`src/rtl/pong_pkg.sv`:
```
// Shared Pong screen geometry, colour constants and rectangle/score helpers
// used by the renderer, the game logic and the timing generator.
package pong_pkg;

  localparam int unsigned COORD_W = 10;
  localparam int unsigned CMP_W   = 11;
  localparam int unsigned RGB_W   = 12;
  localparam int unsigned SCORE_W = 4;
  localparam int unsigned GLYPH_W = 15;
  localparam int unsigned FCNT_W  = 6;

  localparam int unsigned SCREEN_W   = 640;
  localparam int unsigned SCREEN_H   = 480;
  localparam int unsigned SQ_SIDE    = 16;
  localparam int unsigned PDL_THICK  = 12;
  localparam int unsigned PDL_TALL   = 96;
  localparam int unsigned GLYPH_CELL = 8;
  localparam int unsigned P1_DIG_X   = 256;
  localparam int unsigned P2_DIG_X   = 360;
  localparam int unsigned DIG_TOP    = 32;
  localparam int unsigned NET_X      = 318;
  localparam int unsigned NET_W      = 4;

  localparam logic [RGB_W-1:0] COL_BG   = 12'h000;
  localparam logic [RGB_W-1:0] COL_FG   = 12'hFFF;
  localparam logic [RGB_W-1:0] COL_NET  = 12'h888;
  localparam logic [RGB_W-1:0] COL_OVER = 12'hF00;

  // Half-open rectangle test; one extra bit keeps pos+size from wrapping.
  function automatic logic in_rect(input logic [CMP_W-1:0] x, input logic [CMP_W-1:0] y,
                                   input logic [CMP_W-1:0] rx, input logic [CMP_W-1:0] ry,
                                   input logic [CMP_W-1:0] w, input logic [CMP_W-1:0] h);
    return (x >= rx) && (x < CMP_W'(rx + w)) && (y >= ry) && (y < CMP_W'(ry + h));
  endfunction

  function automatic logic [SCORE_W-1:0] units_digit(input logic [SCORE_W-1:0] score);
    return (score < SCORE_W'(10)) ? score : SCORE_W'(score - SCORE_W'(10));
  endfunction

endpackage

```
`src/rtl/score_glyph.sv`:
```
// 3x5 digit font, row-major with the top-left cell in the MSB; 10..15 blank.
module score_glyph
  import pong_pkg::*;
(
  input  logic [SCORE_W-1:0] digit,
  output logic [GLYPH_W-1:0] font_c
);

  always_comb begin
    font_c = '0;
    case (digit)
      4'd0:    font_c = 15'b111_101_101_101_111;
      4'd1:    font_c = 15'b010_110_010_010_111;
      4'd2:    font_c = 15'b111_001_111_100_111;
      4'd3:    font_c = 15'b111_001_111_001_111;
      4'd4:    font_c = 15'b101_101_111_001_001;
      4'd5:    font_c = 15'b111_100_111_001_111;
      4'd6:    font_c = 15'b111_100_111_101_111;
      4'd7:    font_c = 15'b111_001_001_001_001;
      4'd8:    font_c = 15'b111_101_111_101_111;
      4'd9:    font_c = 15'b111_101_111_001_111;
      default: font_c = '0;
    endcase
  end

endmodule

```
`src/rtl/pong_renderer.sv`:
```
// Pong pixel-colour generator: per-frame game-state snapshot in vblank,
// then a two-stage geometry / glyph-and-priority pipeline to 12-bit RGB.
module pong_renderer
  import pong_pkg::*;
#(
  parameter int unsigned H_VIDEO    = SCREEN_W,
  parameter int unsigned V_VIDEO    = SCREEN_H,
  parameter int unsigned SQ_WIDTH   = SQ_SIDE,
  parameter int unsigned PDL_WIDTH  = PDL_THICK,
  parameter int unsigned PDL_HEIGHT = PDL_TALL,
  parameter int unsigned CELL       = GLYPH_CELL,
  parameter int unsigned P1_DIGIT_X = P1_DIG_X,
  parameter int unsigned P2_DIGIT_X = P2_DIG_X,
  parameter int unsigned DIGIT_Y    = DIG_TOP
) (
  input  logic                 clk_0,
  input  logic                 rst,
  input  logic [COORD_W-1:0]   pixel_x,
  input  logic [COORD_W-1:0]   pixel_y,
  input  logic                 video_on,
  input  logic [COORD_W-1:0]   sq_xpos,
  input  logic [COORD_W-1:0]   sq_ypos,
  input  logic [COORD_W-1:0]   pdl1_xpos,
  input  logic [COORD_W-1:0]   pdl1_ypos,
  input  logic [COORD_W-1:0]   pdl2_xpos,
  input  logic [COORD_W-1:0]   pdl2_ypos,
  input  logic                 sq_shown,
  input  logic                 game_over,
  input  logic                 game_startup,
  input  logic [SCORE_W-1:0]   score_p1,
  input  logic [SCORE_W-1:0]   score_p2,
  output logic [RGB_W-1:0]     pixel_rgb,
  output logic                 frame_tick
);

  localparam int unsigned CELL_SH = $clog2(CELL);
  localparam logic [CMP_W-1:0] SQ_SZ  = CMP_W'(SQ_WIDTH);
  localparam logic [CMP_W-1:0] PDL_W  = CMP_W'(PDL_WIDTH);
  localparam logic [CMP_W-1:0] PDL_H  = CMP_W'(PDL_HEIGHT);
  localparam logic [CMP_W-1:0] BOX_W  = CMP_W'(3 * CELL);
  localparam logic [CMP_W-1:0] BOX_H  = CMP_W'(5 * CELL);
  localparam logic [CMP_W-1:0] DIG_Y  = CMP_W'(DIGIT_Y);
  localparam logic [CMP_W-1:0] P1_UX  = CMP_W'(P1_DIGIT_X);
  localparam logic [CMP_W-1:0] P1_TX  = CMP_W'(P1_DIGIT_X - 4 * CELL);
  localparam logic [CMP_W-1:0] P2_UX  = CMP_W'(P2_DIGIT_X);
  localparam logic [CMP_W-1:0] P2_TX  = CMP_W'(P2_DIGIT_X - 4 * CELL);
  localparam logic [CMP_W-1:0] NET_X0 = CMP_W'(NET_X);
  localparam logic [CMP_W-1:0] NET_X1 = CMP_W'(NET_X + NET_W);
  localparam logic [CMP_W-1:0] H_LIM  = CMP_W'(H_VIDEO);
  localparam logic [CMP_W-1:0] V_LIM  = CMP_W'(V_VIDEO);

  logic [COORD_W-1:0] sh_sq_x, sh_sq_y, sh_p1_x, sh_p1_y, sh_p2_x, sh_p2_y;
  logic               sh_shown, sh_over, sh_startup, snap_seen;
  logic [SCORE_W-1:0] sh_s1, sh_s2;
  logic [FCNT_W-1:0]  frame_cnt;
  logic               snap_c;

  assign snap_c = (pixel_x == '0) && (pixel_y == COORD_W'(V_VIDEO));

  // Shadow game state; snap_seen blanks the screen until the first snapshot.
  always_ff @(posedge clk_0 or posedge rst) begin
    if (rst) begin
      sh_sq_x    <= '0;
      sh_sq_y    <= '0;
      sh_p1_x    <= '0;
      sh_p1_y    <= '0;
      sh_p2_x    <= '0;
      sh_p2_y    <= '0;
      sh_s1      <= '0;
      sh_s2      <= '0;
      sh_shown   <= 1'b0;
      sh_over    <= 1'b0;
      sh_startup <= 1'b1;
      snap_seen  <= 1'b0;
      frame_cnt  <= '0;
      frame_tick <= 1'b0;
    end else begin
      frame_tick <= snap_c;
      if (snap_c) begin
        sh_sq_x    <= sq_xpos;
        sh_sq_y    <= sq_ypos;
        sh_p1_x    <= pdl1_xpos;
        sh_p1_y    <= pdl1_ypos;
        sh_p2_x    <= pdl2_xpos;
        sh_p2_y    <= pdl2_ypos;
        sh_s1      <= score_p1;
        sh_s2      <= score_p2;
        sh_shown   <= sq_shown;
        sh_over    <= game_over;
        sh_startup <= game_startup;
        snap_seen  <= 1'b1;
        frame_cnt  <= frame_cnt + FCNT_W'(1);
      end
    end
  end

  logic [CMP_W-1:0]   x_w, y_w, dx_c, dy_c;
  logic               vis_c, sq_hit_c, pdl_hit_c, net_hit_c, box_c;
  logic [SCORE_W-1:0] glyph_val_c;

  assign x_w = {1'b0, pixel_x};
  assign y_w = {1'b0, pixel_y};

  // Stage 1 geometry: sprite hits and which digit box (if any) holds the pixel.
  always_comb begin
    vis_c       = video_on && snap_seen && (x_w < H_LIM) && (y_w < V_LIM);
    sq_hit_c    = sh_shown && !sh_startup &&
                  in_rect(x_w, y_w, {1'b0, sh_sq_x}, {1'b0, sh_sq_y}, SQ_SZ, SQ_SZ);
    pdl_hit_c   = in_rect(x_w, y_w, {1'b0, sh_p1_x}, {1'b0, sh_p1_y}, PDL_W, PDL_H) ||
                  in_rect(x_w, y_w, {1'b0, sh_p2_x}, {1'b0, sh_p2_y}, PDL_W, PDL_H);
    net_hit_c   = (x_w >= NET_X0) && (x_w < NET_X1) && !pixel_y[4];
    box_c       = 1'b0;
    glyph_val_c = '0;
    dx_c        = '0;
    dy_c        = CMP_W'(y_w - DIG_Y);
    if (!sh_startup) begin
      if (in_rect(x_w, y_w, P1_UX, DIG_Y, BOX_W, BOX_H)) begin
        box_c       = 1'b1;
        glyph_val_c = units_digit(sh_s1);
        dx_c        = CMP_W'(x_w - P1_UX);
      end else if ((sh_s1 >= SCORE_W'(10)) && in_rect(x_w, y_w, P1_TX, DIG_Y, BOX_W, BOX_H)) begin
        box_c       = 1'b1;
        glyph_val_c = SCORE_W'(1);
        dx_c        = CMP_W'(x_w - P1_TX);
      end else if (in_rect(x_w, y_w, P2_UX, DIG_Y, BOX_W, BOX_H)) begin
        box_c       = 1'b1;
        glyph_val_c = units_digit(sh_s2);
        dx_c        = CMP_W'(x_w - P2_UX);
      end else if ((sh_s2 >= SCORE_W'(10)) && in_rect(x_w, y_w, P2_TX, DIG_Y, BOX_W, BOX_H)) begin
        box_c       = 1'b1;
        glyph_val_c = SCORE_W'(1);
        dx_c        = CMP_W'(x_w - P2_TX);
      end
    end
  end

  logic               v1, sq1, pdl1, net1, box1, over1;
  logic [SCORE_W-1:0] val1;
  logic [1:0]         col1;
  logic [2:0]         row1;

  always_ff @(posedge clk_0 or posedge rst) begin
    if (rst) begin
      v1    <= 1'b0;
      sq1   <= 1'b0;
      pdl1  <= 1'b0;
      net1  <= 1'b0;
      box1  <= 1'b0;
      over1 <= 1'b0;
      val1  <= '0;
      col1  <= '0;
      row1  <= '0;
    end else begin
      v1    <= vis_c;
      sq1   <= sq_hit_c;
      pdl1  <= pdl_hit_c;
      net1  <= net_hit_c;
      box1  <= box_c;
      over1 <= sh_over;
      val1  <= glyph_val_c;
      col1  <= 2'(dx_c >> CELL_SH);
      row1  <= 3'(dy_c >> CELL_SH);
    end
  end

  logic [GLYPH_W-1:0] font_c;
  logic [3:0]         idx_c;
  logic               score_vis_c;
  logic [RGB_W-1:0]   rgb_c;

  score_glyph u_glyph (
    .digit  (val1),
    .font_c (font_c)
  );

  assign idx_c = 4'(({1'b0, row1} * 4'd3) + {2'b00, col1});

  // Stage 2: font bit, game-over blink, then colour priority.
  always_comb begin
    score_vis_c = box1 && font_c[4'd14 - idx_c] && !(over1 && frame_cnt[5]);
    rgb_c       = COL_BG;
    if (!v1)                 rgb_c = COL_BG;
    else if (sq1 || pdl1)    rgb_c = COL_FG;
    else if (score_vis_c)    rgb_c = over1 ? COL_OVER : COL_FG;
    else if (net1)           rgb_c = COL_NET;
  end

  always_ff @(posedge clk_0 or posedge rst) begin
    if (rst) pixel_rgb <= COL_BG;
    else     pixel_rgb <= rgb_c;
  end

endmodule

```
`config.mk`:
```
export PLATFORM = ihp-sg13g2
export DESIGN_NAME = pong_renderer
export DESIGN_NICKNAME = d
export VERILOG_FILES = /design/src/rtl/pong_pkg.sv /design/src/rtl/score_glyph.sv /design/src/rtl/pong_renderer.sv
export SDC_FILE = /design/constraint.sdc
export NUM_CORES = 1
export LEC_CHECK = 0
export BUFFER_PORTS_ARGS = -buffer_cell sg13g2_buf_4
export CORE_MARGIN = 24
export CORE_UTILIZATION = 25
export DETAILED_ROUTE_END_ITERATION = 8
export GPL_TIMING_DRIVEN = 0
export PLACE_DENSITY_LB_ADDON = 0.15
export SKIP_LAST_GASP = 1
export SYNTH_ARGS = -nofsm -noshare
export SYNTH_HDL_FRONTEND = slang
export SYNTH_SLANG_ARGS = --single-unit
export TNS_END_PERCENT = 1
```
`constraint.sdc`:
```
create_clock -name clk_0 -period 5.3 [get_ports clk_0]
set_input_delay 0.265 -clock clk_0 [delete_from_list [all_inputs] [get_ports clk_0]]
set_output_delay 0.265 -clock clk_0 [all_outputs]
set_load 0.01 [all_outputs]
```
`ihp-sg13g2_excerpts/config.mk`:
```
# From ihp-sg13g2/config.mk (excerpt)
# A value set with ?= is a default, which the design's own settings replace.
export DONT_USE_CELLS += \
sg13g2_lgcp_1 \
sg13g2_sighold \
sg13g2_slgcp_1 \
sg13g2_dfrbp_2
export CORE_MARGIN ?= 17.5
export PLACE_DENSITY ?= 0.65
export MIN_ROUTING_LAYER    ?= Metal2
export MAX_ROUTING_LAYER    ?= Metal5
```
`ihp-sg13g2_excerpts/tech.lef`:
```
# From ihp-sg13g2/lef/sg13g2_tech.lef (excerpt)
LAYER Metal1
  TYPE ROUTING ;
  DIRECTION HORIZONTAL ;
  PITCH 0.42 ;
  WIDTH 0.16 ;
END Metal1
LAYER Metal2
  TYPE ROUTING ;
  DIRECTION VERTICAL ;
  PITCH 0.48 ;
  WIDTH 0.20 ;
END Metal2
LAYER Metal3
  TYPE ROUTING ;
  DIRECTION HORIZONTAL ;
  PITCH 0.42 ;
  WIDTH 0.20 ;
END Metal3
LAYER Metal4
  TYPE ROUTING ;
  DIRECTION VERTICAL ;
  PITCH 0.48 ;
  WIDTH 0.20 ;
END Metal4
LAYER Metal5
  TYPE ROUTING ;
  DIRECTION HORIZONTAL ;
  PITCH 0.42 ;
  WIDTH 0.20 ;
END Metal5
# From ihp-sg13g2/lef/sg13g2_stdcell.lef (excerpt)
SITE CoreSite
  CLASS CORE ;
  SIZE 0.48 BY 3.78 ;
END CoreSite
```
`ihp-sg13g2_excerpts/setRC.tcl`:
```
# From ihp-sg13g2/setRC.tcl (excerpt)
# kohm/um and pF/um, for estimates until the routed wires are extracted.
set_layer_rc -layer Metal2 -resistance 2.53519E-03 -capacitance 1.69121E-04
set_layer_rc -layer Metal3 -resistance 1.54329E-03 -capacitance 1.82832E-04
set_layer_rc -layer Metal4 -resistance 6.31424E-04 -capacitance 1.66454E-04
set_layer_rc -layer Metal5 -resistance 6.84051E-04 -capacitance 8.57431E-05
set_wire_rc -signal -resistance 2.07259E-03 -capacitance 1.73072E-04
set_wire_rc -clock -resistance 2.48603E-03 -capacitance 1.44812E-04
```
`ihp-sg13g2_excerpts/cells.lib`:
```
/* An excerpt, not the whole library; the values are those that the flow read. Cells: for some kinds
   of gate, the type with the most total area after synthesis of the first run. Some cells of the
   worst setup path after layout of the first run are included. Some of that path's arcs have their
   delay table, with only the index points near the path's slews and loads. Of an arc's conditions,
   only those that set its delay on the path are kept. Other cells, attributes and tables are
   omitted. */
/* ihp-sg13g2/lib/sg13g2_stdcell_typ_1p20V_25C.lib */
library (sg13g2_stdcell_typ_1p20V_25C) {
  delay_model : table_lookup;
  capacitive_load_unit (1,pf);
  leakage_power_unit : "1pW";
  time_unit : "1ns";
  voltage_unit : "1V";
  input_threshold_pct_fall : 50;
  input_threshold_pct_rise : 50;
  nom_temperature : 25;
  nom_voltage : 1.2;
  output_threshold_pct_fall : 50;
  output_threshold_pct_rise : 50;
  slew_lower_threshold_pct_fall : 20;
  slew_lower_threshold_pct_rise : 20;
  slew_upper_threshold_pct_fall : 80;
  slew_upper_threshold_pct_rise : 80;
  operating_conditions (sg13g2_stdcell_typ_1p20V_25C) {
    process : 1;
    temperature : 25;
    voltage : 1.2;
  }
  lu_table_template (TIMING_DELAY_7x7ds1) {
    variable_1 : input_net_transition;
    variable_2 : total_output_net_capacitance;
  }
  cell (sg13g2_a21oi_1) {
    area : 9.072;
    cell_leakage_power : 114.477;
    pin (Y) {
      direction : "output";
      function : "!((A1*A2)+B1)";
      max_capacitance : 0.3;
    }
    pin (A1) {
      direction : "input";
      capacitance : 0.00301392;
    }
    pin (A2) {
      direction : "input";
      capacitance : 0.00304949;
    }
    pin (B1) {
      direction : "input";
      capacitance : 0.00287829;
    }
  }
  cell (sg13g2_buf_1) {
    area : 7.2576;
    pin (X) {
      direction : "output";
      function : "A";
      max_capacitance : 0.3;
      timing () {
        related_pin : "A";
        timing_sense : positive_unate;
        timing_type : combinational;
        cell_rise (TIMING_DELAY_7x7ds1) {
          index_1 ("0.0186, 0.0966");
          index_2 ("0.039, 0.0648, 0.108");
          values ( \
            "0.158891, 0.230819, 0.350969", \
            "0.192875, 0.26469, 0.385024" \
          );
        }
      }
    }
    pin (A) {
      direction : "input";
      capacitance : 0.00226339;
    }
  }
  cell (sg13g2_buf_4) {
    area : 14.5152;
    pin (X) {
      direction : "output";
      function : "A";
      max_capacitance : 1.2;
      timing () {
        related_pin : "A";
        timing_sense : positive_unate;
        timing_type : combinational;
        cell_rise (TIMING_DELAY_7x7ds1) {
          index_1 ("0.0186, 0.0966");
          index_2 ("0.001, 0.0936, 0.156");
          values ( \
            "0.0708627, 0.146472, 0.190494", \
            "0.112562, 0.189354, 0.233147" \
          );
        }
        cell_fall (TIMING_DELAY_7x7ds1) {
          index_1 ("0.0186, 0.0966");
          index_2 ("0.001, 0.0936");
          values ( \
            "0.0624446, 0.126646", \
            "0.0998451, 0.165055" \
          );
        }
      }
    }
    pin (A) {
      direction : "input";
      capacitance : 0.00370215;
    }
  }
  cell (sg13g2_dfrbpq_1) {
    area : 48.9888;
    cell_leakage_power : 510.516;
    pin (Q) {
      direction : "output";
      function : "IQ";
      max_capacitance : 0.3;
    }
    pin (CLK) {
      direction : "input";
      capacitance : 0.00276968;
    }
    pin (D) {
      direction : "input";
      capacitance : 0.00141962;
    }
    pin (RESET_B) {
      direction : "input";
      capacitance : 0.00508666;
    }
    ff (IQ,IQN) {
      clear : "RESET_B'";
      clocked_on : "CLK";
      next_state : "D";
    }
  }
  cell (sg13g2_inv_2) {
    area : 7.2576;
    pin (Y) {
      direction : "output";
      function : "!(A)";
      max_capacitance : 0.6;
      timing () {
        related_pin : "A";
        timing_sense : negative_unate;
        timing_type : combinational;
        cell_rise (TIMING_DELAY_7x7ds1) {
          index_1 ("0.0966, 0.174, 0.3294, 0.6408");
          index_2 ("0.001, 0.0468");
          values ( \
            "0.0336635, 0.126716", \
            "0.0413265, 0.160105", \
            "0.0504743, 0.212087", \
            "0.0607632, 0.287058" \
          );
        }
      }
    }
    pin (A) {
      direction : "input";
      capacitance : 0.00567488;
    }
  }
  cell (sg13g2_mux2_1) {
    area : 18.144;
    cell_leakage_power : 246.339;
    pin (X) {
      direction : "output";
      function : "(!S*A0)+(S*A1)";
      max_capacitance : 0.3;
      timing () {
        related_pin : "S";
        timing_sense : negative_unate;
        timing_type : combinational;
        when : "(A0 * !A1)";
        cell_fall (TIMING_DELAY_7x7ds1) {
          index_1 ("0.3294, 0.6408");
          index_2 ("0.001, 0.0234, 0.039");
          values ( \
            "0.223782, 0.289763, 0.326061", \
            "0.268417, 0.334422, 0.370815" \
          );
        }
      }
    }
    pin (A0) {
      direction : "input";
      capacitance : 0.00278055;
    }
    pin (A1) {
      direction : "input";
      capacitance : 0.00288461;
    }
    pin (S) {
      direction : "input";
      capacitance : 0.00505031;
    }
  }
  cell (sg13g2_nand4_1) {
    area : 10.8864;
    pin (Y) {
      direction : "output";
      function : "!(A*B*C*D)";
      max_capacitance : 0.3;
      timing () {
        related_pin : "A";
        timing_sense : negative_unate;
        timing_type : combinational;
        cell_fall (TIMING_DELAY_7x7ds1) {
          index_1 ("0.0966, 0.174, 0.3294");
          index_2 ("0.001, 0.0234");
          values ( \
            "0.0832838, 0.269501", \
            "0.101703, 0.302745", \
            "0.128065, 0.362824" \
          );
        }
      }
    }
    pin (A) {
      direction : "input";
      capacitance : 0.00287103;
    }
    pin (B) {
      direction : "input";
      capacitance : 0.00301034;
    }
    pin (C) {
      direction : "input";
      capacitance : 0.00302907;
    }
    pin (D) {
      direction : "input";
      capacitance : 0.00299934;
    }
  }
  cell (sg13g2_nor3_1) {
    area : 9.072;
    pin (Y) {
      direction : "output";
      function : "!(A+B+C)";
      max_capacitance : 0.3;
      timing () {
        related_pin : "B";
        timing_sense : negative_unate;
        timing_type : combinational;
        cell_rise (TIMING_DELAY_7x7ds1) {
          index_1 ("0.0966, 0.174, 0.3294");
          index_2 ("0.001, 0.0234");
          values ( \
            "0.0964829, 0.298894", \
            "0.112423, 0.325133", \
            "0.133441, 0.375226" \
          );
        }
      }
    }
    pin (A) {
      direction : "input";
      capacitance : 0.00301098;
    }
    pin (B) {
      direction : "input";
      capacitance : 0.00302226;
    }
    pin (C) {
      direction : "input";
      capacitance : 0.00289876;
    }
  }
  cell (sg13g2_o21ai_1) {
    area : 9.072;
    cell_leakage_power : 126.64;
    pin (Y) {
      direction : "output";
      function : "!((A1+A2)*B1)";
      max_capacitance : 0.3;
    }
    pin (A1) {
      direction : "input";
      capacitance : 0.00337155;
    }
    pin (A2) {
      direction : "input";
      capacitance : 0.0033406;
    }
    pin (B1) {
      direction : "input";
      capacitance : 0.00320963;
    }
  }
}
```
Word-level counts from Yosys, hierarchy flattened
Memories as Yosys holds them, arrays and structs flattened. Index checks and enable logic that the tools add are counted.

Add/sub/neg operators: 16. Multipliers: 1. Magnitude comparators: 31. Eq/ne operators: 1. Mux-type cells: 24. Reduce and logical (&&, ||, !) cells: 40.

Operator list (number): $lt 10x11->1 (6); $ge 10x10->1 (6); $lt 10x9->1 const B (5); $mux 12 (4); $ge 10x9->1 const B (4); $logic_and 1x1->1 (34); $mux 5 (5); $mux 4 (6); $add 10x4->11 const B (2); $add 10x5->11 const B (2); $add 10x7->11 const B (2); $eq 10x9->1 const B (1); $ge 10x6->1 const B (1); $ge 10x8->1 const B (1); $logic_not 10->1 (1); $lt 10x10->1 const B (1); $lt 10x7->1 const B (1); $lt 10x8->1 const B (1); $sub 5x1->5 const B (2); $sub 5x4->5 const B (2); $ge 4x4->1 const B (2); $lt 4x4->1 const B (2); $mux 8 (1); $sub 4x4->4 const B (2); other kinds (10) (19).

Register bits after elaboration: 106. ROM bits: 240. Input bits: 94. Memories: 1.

Memory list: (no name shown) (depth 16, width 15, rd ports 1, clocked after Yosys merged registers in 0, wr ports 0, line score_glyph.sv:11) `case (digit)`.

Depth between registers and ports, before layout
Gate-level depths: netlist of the first run.

Word-level depth: 10. Gate-level depth with buffers: 11. Gate-level depth less buffers: 8.

Modules after synthesis
A second synthesis of the first run with hierarchy kept.

Cells, all modules: 846. Area total of the unflattened synthesis: 12426.0 sq um.

Modules (own cells, without submodules): pong_renderer (instances 1, cells each 814, area an instance 12095.8 sq um, sequential area each 4800.9 sq um); score_glyph (instances 1, cells each 32, area an instance 330.1 sq um, sequential area each 0.0 sq um).

Worst setup path before layout of the first run
No wires, ideal clock.

Path kind: input port to flip-flop. Start point: input pixel_y[1]. End point: register sq1. Setup time: 138 ps. Arrival time: 1329 ps. Path slack: 3833 ps. Stages: 11. Cells stage by stage: buf_16 nand2b_1 a221oi_1 buf_2 a21oi_2 buf_8 o21ai_1 o21ai_1 o21ai_1 o21ai_1 a221oi_1.

Word-level cells in the longest chain between the ends: 4.

RTL lines: start: declaration (line pong_renderer.sv:19) `input logic [COORD_W-1:0] pixel_y,`; $ge 10x10->1 (line pong_pkg.sv:33) `return (x >= rx) && (x < CMP_W'(rx + w)) && (y >= ry) && (y < CMP_W'(ry + h));`; $logic_and 1x1->1 (line pong_pkg.sv:33); $logic_and 1x1->1 (*) (line pong_pkg.sv:33); $logic_and 1x1->1 (*) (line pong_renderer.sv:107) `sq_hit_c = sh_shown && !sh_startup &&`; via sq_hit_c (line pong_renderer.sv:98) `logic vis_c, sq_hit_c, pdl_hit_c, net_hit_c, box_c;`; end signal: assignment (line pong_renderer.sv:155) `sq1 <= sq_hit_c;`; end: declaration (line pong_renderer.sv:137) `logic v1, sq1, pdl1, net1, box1, over1;`.

Mark *: on every way through the listed nets, which the timed path passes. The rest lies on a longest branch. A chain may end at the register's enable or synchronous reset.

Final worst setup path of the first run
Start point: input pixel_y[4]. End point: register sh_s1[1].

Word-level cells in the longest chain between the ends: 2.

RTL lines: $eq 10x9->1 (line pong_renderer.sv:58) `assign snap_c = (pixel_x == '0) && (pixel_y == COORD_W'(V_VIDEO));`; $logic_and 1x1->1 (line pong_renderer.sv:58); end signal: assignment (line pong_renderer.sv:86) `sh_s1 <= score_p1;`; end: declaration (line pong_renderer.sv:54) `logic [SCORE_W-1:0] sh_s1, sh_s2;`.

No other way between the ends.

Cells and area after synthesis of the first run, for the excerpt's cell types
Cells by type: dfrbpq_1 (number 98, area of all instances 4800.9 sq um); o21ai_1 (number 114, area of all instances 1034.2 sq um); mux2_1 (number 51, area of all instances 925.3 sq um); a21oi_1 (number 54, area of all instances 489.9 sq um); nor3_1 (number 35, area of all instances 317.5 sq um); buf_1 (number 42, area of all instances 304.8 sq um); nand4_1 (number 11, area of all instances 119.8 sq um); buf_4 (number 5, area of all instances 72.6 sq um); inv_2 (number 3, area of all instances 21.8 sq um); types not in the excerpt (27) (number 475, area of all instances 4560.8 sq um); all cells (number 888, area of all instances 12647.6 sq um).

Slew, load and delay along the final worst setup path of the first run
With extracted wires. A load is pins plus wire; the timer also models wire resistance, so a delay can differ from the table's value at that load.

Path kind: input port to flip-flop. Arrival at the input port: 0.2650 ns.

Arcs: buf_4 (pins A to X, edge in and out fall to fall, wire delay to the input 0.0001 ns, input slew 0.0003 ns, load 0.0212 pF, arc delay 0.0674 ns, arrival at the output 0.3326 ns); buf_1 (pins A to X, edge in and out fall to fall, wire delay to the input 0.0005 ns, input slew 0.0295 ns, load 0.0119 pF, arc delay 0.0842 ns, arrival at the output 0.4173 ns); buf_1 (pins A to X, edge in and out fall to fall, wire delay to the input 0.0000 ns, input slew 0.0455 ns, load 0.0558 pF, arc delay 0.1914 ns, arrival at the output 0.6087 ns); inv_2 (pins A to Y, edge in and out fall to rise, wire delay to the input 0.0006 ns, input slew 0.1766 ns, load 0.0427 pF, arc delay 0.1493 ns, arrival at the output 0.7586 ns); nand4_1 (pins A to Y, edge in and out rise to fall, wire delay to the input 0.0001 ns, input slew 0.1324 ns, load 0.0103 pF, arc delay 0.1719 ns, arrival at the output 0.9306 ns); nor3_1 (pins B to Y, edge in and out fall to rise, wire delay to the input 0.0002 ns, input slew 0.1565 ns, load 0.0036 pF, arc delay 0.1333 ns, arrival at the output 1.0640 ns); buf_2 (pins A to X, edge in and out rise to rise, wire delay to the input 0.0000 ns, input slew 0.0974 ns, load 0.0386 pF, arc delay 0.1518 ns, arrival at the output 1.2159 ns); buf_4 (pins A to X, edge in and out rise to rise, wire delay to the input 0.0008 ns, input slew 0.0883 ns, load 0.0192 pF, arc delay 0.1231 ns, arrival at the output 1.3398 ns); buf_1 (pins A to X, edge in and out rise to rise, wire delay to the input 0.0002 ns, input slew 0.0380 ns, load 0.0635 pF, arc delay 0.2344 ns, arrival at the output 1.5744 ns); buf_2 (pins A to X, edge in and out rise to rise, wire delay to the input 0.0026 ns, input slew 0.2626 ns, load 0.0387 pF, arc delay 0.1985 ns, arrival at the output 1.7755 ns); buf_1 (pins A to X, edge in and out rise to rise, wire delay to the input 0.0012 ns, input slew 0.0927 ns, load 0.0813 pF, arc delay 0.3058 ns, arrival at the output 2.0826 ns); mux2_1 (pins S to X, edge in and out rise to fall, wire delay to the input 0.0050 ns, input slew 0.3344 ns, load 0.0031 pF, arc delay 0.2307 ns, arrival at the output 2.3184 ns).

Arrival time: 2.3184 ns. Data required time: 5.4862 ns. Path slack: 3.1678 ns.

==> reports/metrics.cfg, run 1 <==
[global_routing]
grt-ovfl-total=0
grt_max_degree=17
first_global_vias=7122
grt_pass1_wl_microns=52600
antenna_found_initial=0
grtUsageTotal_pct=6.42

[timing]
post-route-period-util_pct=40.2
timing.slew.headroom_pct=84.5
final-hold-violation-count=0
hold_ws_ps=64.5
rsz0062_at_grt=false
worst_slack_ps=3170
finClkSkew_ps=7.72
fin_crit_ps=2130
tightest_slew_ps=389
tns_ps=0
slew_viol_final=0
finalSetupViolations=0
fanout_violations=1
clock.fmax_ghz=0.469

[setup_path]
crit_fanout=8
arrival_ps=2320
timing.rr.start=sh_sq_y[5]$_DFFE_PP0P_
critical_path.endpoint_type=flip-flop
startpoint=pixel_y[4]
cp_cell_sequence=buf_4 -> buf_1 -> buf_1 -> inv_2 -> nand4_1 -> nor3_1 -> buf_2 -> buf_4 -> buf_1 -> buf_2 -> buf_1 -> mux2_1
r2r_setup_slack_ps=3560
reg2reg_to=sq1$_DFF_PP0_
worstRegToRegCells=9
crit_end=sh_s1[1]$_DFFE_PP0P_
worst_setup_path_start_kind=primary input
crit_slowest_cell=buf_1
cpPeakStageDelay_ps=310
worstPathRequired_ps=5490
path_class=primary input to flip-flop
crit_top_cell=buf_1

[clocking]
clockBufferDepth=2
cts_inserted_buffers=17
insertion_delay_ps=310
cts_setup_buffers=0
cts_tree=done
clk_pin_slew_ps=30
h-tree-depth=4
root_buffer=buf_8
cts_hold_buffers=0
cts_sinks=98
cts_resized=0

[yosys]
yosysSeqAreaShare_pct=38.0
netlist.area_leader.share_pct=38.0
synth_area_per_cell_sq_um=14.2
synthTopCellsByArea=dfrbpq_1 (38%), o21ai_1 (8.2%), mux2_1 (7.3%)
ys_seq_elements=98
ys.flop_type=dfrbpq_1
synthesis.nets=982
yosysWarningCount=1
syn_area_sq_um=12600
yosysUniqueCellTypes=36
synth_comb_area_leader=simple AND/OR/NAND/NOR gates
syn_inst=888
yosys.area_share.simple_pct=26.7
synth_top_cell_by_area=dfrbpq_1
synth_xor_area_share_pct=1.84
muxShareOfSynthArea_pct=7.32
synth_compound_area_share_pct=17.2

[final_layout]
final_common_cell=o21ai_1
fin_nets=1154
antenna_cells=0
drive_above_1_share_pct=15.0
area_growth_syn_to_layout_pct=20.8
nFillCells=3340
layout.cells.most_common_list=o21ai_1 (114), buf_1 (100), buf_4 (100), dfrbpq_1 (98), nand2_1 (64)
design_area_sq_um=15300

[job]
cap_violations=0

[detailed_routing]
vias_per_cell=6.35
drtPass1Iterations=4
wl_per_cell_microns=33.3
vias=6809
dr.first_iter.drc_count=400
drc=0
ant_nets=0
wl_microns=35700

[outcome]
violations=max-fanout violations
status=finished, violations left

[place]
post-place-ws_ps=2760
gp_congestion=0.487
portBuffers=95
dp_hpwl_microns=29400
place_area_sq_um=14400

[power]
cellLeakagePower_nw=2200
peakVddDrop_mv=1.31
p_per_area_nw_per_um2=120

[floorplan]
die_area_sq_um=74500
ios=107
core_region_area_sq_um=49300
num_rows=58
tap-cell-count=0
die_w_microns=273
start_util_pct=25.7
die_h_microns=273

[worst_hold_path]
hp-start=pixel_y[4]
whs_path_depth=1
holdCritPathClass=primary input to flip-flop

[stage by stage]
| stage | power, mW | utilization (%) | instances |
|---|---|---|---|
| after global routing | 1.88 | 31.0 | 1072 |
| final | 1.83 | 31.0 | 1072 |
| after global placement | 1.12 | 28.5 | 983 |
| after CTS | 1.84 | 31.0 | 1072 |
| after detailed placement | 1.12 | 29.3 | 1041 |
| after floorplan | 1.06 | - | 888 |
[worst min path at each step]
stage / end / slack (ps)
after detailed placement: over1$_DFF_PP0_ / 200
after CTS: row1[1]$_DFF_PP0_ / 40
after global routing: row1[1]$_DFF_PP0_ / 30
after floorplan: over1$_DFF_PP0_ / 190
after global placement: over1$_DFF_PP0_ / 190
final: row1[1]$_DFF_PP0_ / 60
[per-layer routing]
layer	routed length [microns]	vias up	track usage (%)	share of wire, %
Metal1	-	3533	-	-
Metal2	17000	3173	14.3	48
Metal5	0	-	0	0
Metal4	642	0	0	1.8
Metal3	18000	103	11.6	51
[flip-flops by register name, summed over array words and instances (netlist names), 2 cells and up]
signal	cells
col1	2
frame_cnt	6
pixel_rgb	4
row1	3
sh_p1_x	10
sh_p1_y	10
sh_p2_x	10
sh_p2_y	10
sh_s1	4
sh_s2	4
sh_sq_x	10
sh_sq_y	10
val1	4
[power breakdown]
part | internal (mW) | switching, mW
clock network | 0.461 | 0.251
registers | 0.979 | 0.000796
logic | 0.0633 | 0.0714
total | 1.50 | 0.324
[cell type report]
class | count | area, sq um | share of cell area, %
Inverter | 50 | 278 | 1.82
Buffer | 81 | 853 | 5.58
Multi-Input combinational cell | 659 | 6720 | 44.0
Clock inverter | 14 | 76.2 | 0.499
Sequential cell | 98 | 4800 | 31.4
Timing Repair Buffer | 153 | 1800 | 11.8
Clock buffer | 17 | 749 | 4.91
[worst max-delay path: cells and delay by family]
family	cells	cell delay, ps
buf+inv	9	1500
simple gates	2	300
mux	1	230
[synth_stat cells (all sizes together), types with 8 or more instances]
cell and n:
inv 50, nand3 36, nor2 66, nand4 11, a22oi 16, dfrbpq 98, buf 81, a21oi 55
nor2b 42, a221oi 20, or4 8, xnor2 11, o21ai 114, nor4 18, a21o 14, and3 8
mux2 51, nand2b 48, nor3 36, or2 9, nand2 65
[cell families after synthesis]
| group | after synthesis |
|---|---|
| AOI/OAI and AO/OA | 219 |
| buffers and inverters | 131 |
| DFF | 98 |
| muxes | 51 |
| and+or+nand+nor | 373 |
| xor gates and xnor gates | 16 |
No activity file was read; power rests on OpenSTA's default activity.
==> run 2, diff against run 1 <==
==> constraint.sdc (replaced) <==
create_clock -name clk_0 -period 1.7 [get_ports clk_0]
set_input_delay 0.085 -clock clk_0 [delete_from_list [all_inputs] [get_ports clk_0]]
set_output_delay 0.085 -clock clk_0 [all_outputs]
set_load 0.01 [all_outputs]
==> reports/metrics.cfg, run 2 (synthesized netlist as in run 1, its figures left out) <==
[power]
cellLeakagePower_nw=2130  ; was 2200 nW
peakVddDrop_mv=10.2  ; was 1.31 mV
p_per_area_nw_per_um2=350  ; was 120 nW/um^2

[floorplan]
core_region_area_sq_um=49300  ; unchanged
ios=107  ; unchanged
tap-cell-count=0  ; unchanged
num_rows=58  ; unchanged
die_w_microns=273  ; unchanged
die_h_microns=273  ; unchanged
die_area_sq_um=74500  ; unchanged
start_util_pct=25.7  ; unchanged

[clocking]
root_buffer=buf_8  ; unchanged
h-tree-depth=4  ; unchanged
insertion_delay_ps=310  ; about the same
clockBufferDepth=2  ; unchanged
cts_sinks=98  ; unchanged
clk_pin_slew_ps=30  ; about the same
cts_tree=done  ; unchanged
cts_inserted_buffers=17  ; unchanged

[detailed_routing]
wl_microns=36600  ; was 35700 microns
metal3_length_microns=18200  ; was 18000 microns
drtPass1Iterations=6  ; was 4
vias=7153  ; was 6809
ant_nets=0  ; unchanged
route.metal4.wl_microns=736  ; was 642 microns
wl_metal2_microns=17700  ; was 17000 microns
wl_per_cell_microns=31.9  ; was 33.3 microns
dr.first_iter.drc_count=373  ; was 400
drc=0  ; unchanged
vias_per_cell=6.23  ; was 6.35

[global_routing]
grt_pass1_wl_microns=53600  ; was 52600 microns
antenna_found_initial=0  ; unchanged
grtUsageTotal_pct=6.48  ; was 6.42%
grt-ovfl-total=0  ; unchanged
first_global_vias=7382  ; was 7122
grt_max_degree=17  ; unchanged

[timing]
rsz0062_at_grt=true  ; was false
slew_viol_final=0  ; unchanged
fin_crit_ps=1650
hold_ws_ps=35.3  ; was 64.5 ps
fanout_violations=1  ; unchanged
final-hold-violation-count=0  ; unchanged
post-route-period-util_pct=97.2
finClkSkew_ps=6.84  ; was 7.72 ps
finalSetupViolations=0  ; unchanged
worst_slack_ps=47.2  ; was 3170 ps
tightest_slew_ps=389  ; about the same
clock.fmax_ghz=0.605
timing.slew.headroom_pct=84.5  ; about the same

[final_layout]
final_cells=1149  ; was 1072
layout.cells.most_common_list=o21ai_1 (114), buf_4 (104), dfrbpq_1 (97), buf_1 (91), dlygate4sd3_1 (73)  ; was o21ai_1 (114), buf_1 (100), buf_4 (100), dfrbpq_1 (98), nand2_1 (64)
area_growth_syn_to_layout_pct=31.3  ; was 20.8%
final_common_cell=o21ai_1  ; unchanged
design_area_sq_um=16600  ; was 15300 sq um
drive_above_1_share_pct=15.9  ; was 15.0%
antenna_cells=0  ; unchanged
multi_input_area_sq_um=6790  ; was 6720 sq um
nFillCells=3273  ; was 3340
regArea_sq_um=4800  ; about the same
fin_nets=1231  ; was 1154

[job]
cap_violations=0  ; unchanged

[place]
dp_hpwl_microns=29500  ; was 29400 microns
gp_congestion=0.494  ; was 0.487
place_area_sq_um=14400  ; about the same
placed_cells=1041  ; unchanged
portBuffers=95  ; unchanged
post-place-ws_ps=-658  ; was 2760 ps

[worst_hold_path]
holdCritPathClass=primary input to flip-flop  ; unchanged

[setup_path]
crit_slowest_cell=dfrbpq_1  ; was buf_1
critical_path.endpoint_type=flip-flop  ; unchanged
worstPathRequired_ps=1870  ; was 5490 ps
cpPeakStageDelay_ps=250  ; was 310 ps
worst_setup_path_start_kind=flip-flop  ; was primary input
arrival_ps=1820  ; was 2320 ps
path_class=flip-flop to flip-flop  ; was primary input to flip-flop
crit_top_cell=o21ai_1  ; was buf_1
crit_fanout=8  ; unchanged
cp_cell_sequence=o21ai_1 -> buf_2 -> buf_4 -> or3_1 -> o21ai_1 -> a21o_1 -> a22oi_1 -> or4_1 -> or4_1 -> o21ai_1  ; was buf_4 -> buf_1 -> buf_1 -> inv_2 -> nand4_1 -> nor3_1 -> buf_2 -> buf_4 -> buf_1 -> buf_2 -> buf_1 -> mux2_1

[outcome]
status=finished, violations left  ; unchanged
violations=max-fanout violations  ; unchanged

==> run 2: repair_timing <==
item	4_1_cts	5_1_grt
hold buffers	73	0
gates resized for setup	4	22
setup buffers	0	9
setup endpoints to repair	29	35
pin swaps	0	8
hold endpoints to repair	73	0
==> run 2: stage by stage <==
step	power (mW)	setup TNS, ps	utilization, %
after detailed placement	3.51	-18320	29.3
after global placement	3.49	-1430	28.5
after global routing	5.99	-503	33.7
final	5.81	0	33.7
after floorplan	3.29	0	-
after CTS	5.86	-221	33.5
==> run 2: final timing paths <==
check                                       startpoint                endpoint  slack (ps)  cells past startpoint
worst max-delay path            sh_p1_x[3]$_DFFE_PP0P_          pdl1$_DFF_PP0_          50                     10
worst min-delay path                        pixel_y[6]    frame_tick$_DFF_PP0_          40                      3
worst max register to register  sh_p1_x[3]$_DFFE_PP0P_          pdl1$_DFF_PP0_          50                     10
worst min register to register     sh_over$_DFFE_PP0P_         over1$_DFF_PP0_         210                      0
max in group asynchronous                          rst       row1[1]$_DFF_PP0_         590                      6
min in group asynchronous                          rst  sh_p1_x[5]$_DFFE_PP0P_         250                      3
==> run 2: power breakdown <==
| group | total [mW] | internal (mW) | switching, mW |
|---|---|---|---|
| Sequential | 3.05 | 3.05 | 0.00266 |
| Combinational | 0.536 | 0.289 | 0.246 |
| Clock | 2.23 | 1.44 | 0.788 |
| Total | 5.81 | 4.78 | 1.04 |
==> run 2: critical path: cells and delay by family (launching register included) <==
kind	cells	cell delay (ps)
AO/OA/AOI/OAI	5	460
buffers and inverters	2	190
flip-flops	1	250
AND/OR/NAND/NOR	3	620
==> run 2: area by class of cell <==
type	instances	area share (%)
Sequential cell	98	28.9
Buffer	76	4.93
Clock inverter	14	0.459
Multi-Input combinational cell	659	40.8
Clock buffer	17	4.51
Inverter	50	1.68
Timing Repair Buffer	235	18.7
==> run 2: per-layer routing <==
layer	vias to the layer above	global-route usage, %	share of wire [%]
Metal5	-	0	0
Metal4	0	0	2.0
Metal3	128	11.5	50
Metal2	3347	14.7	48
Metal1	3678	-	-
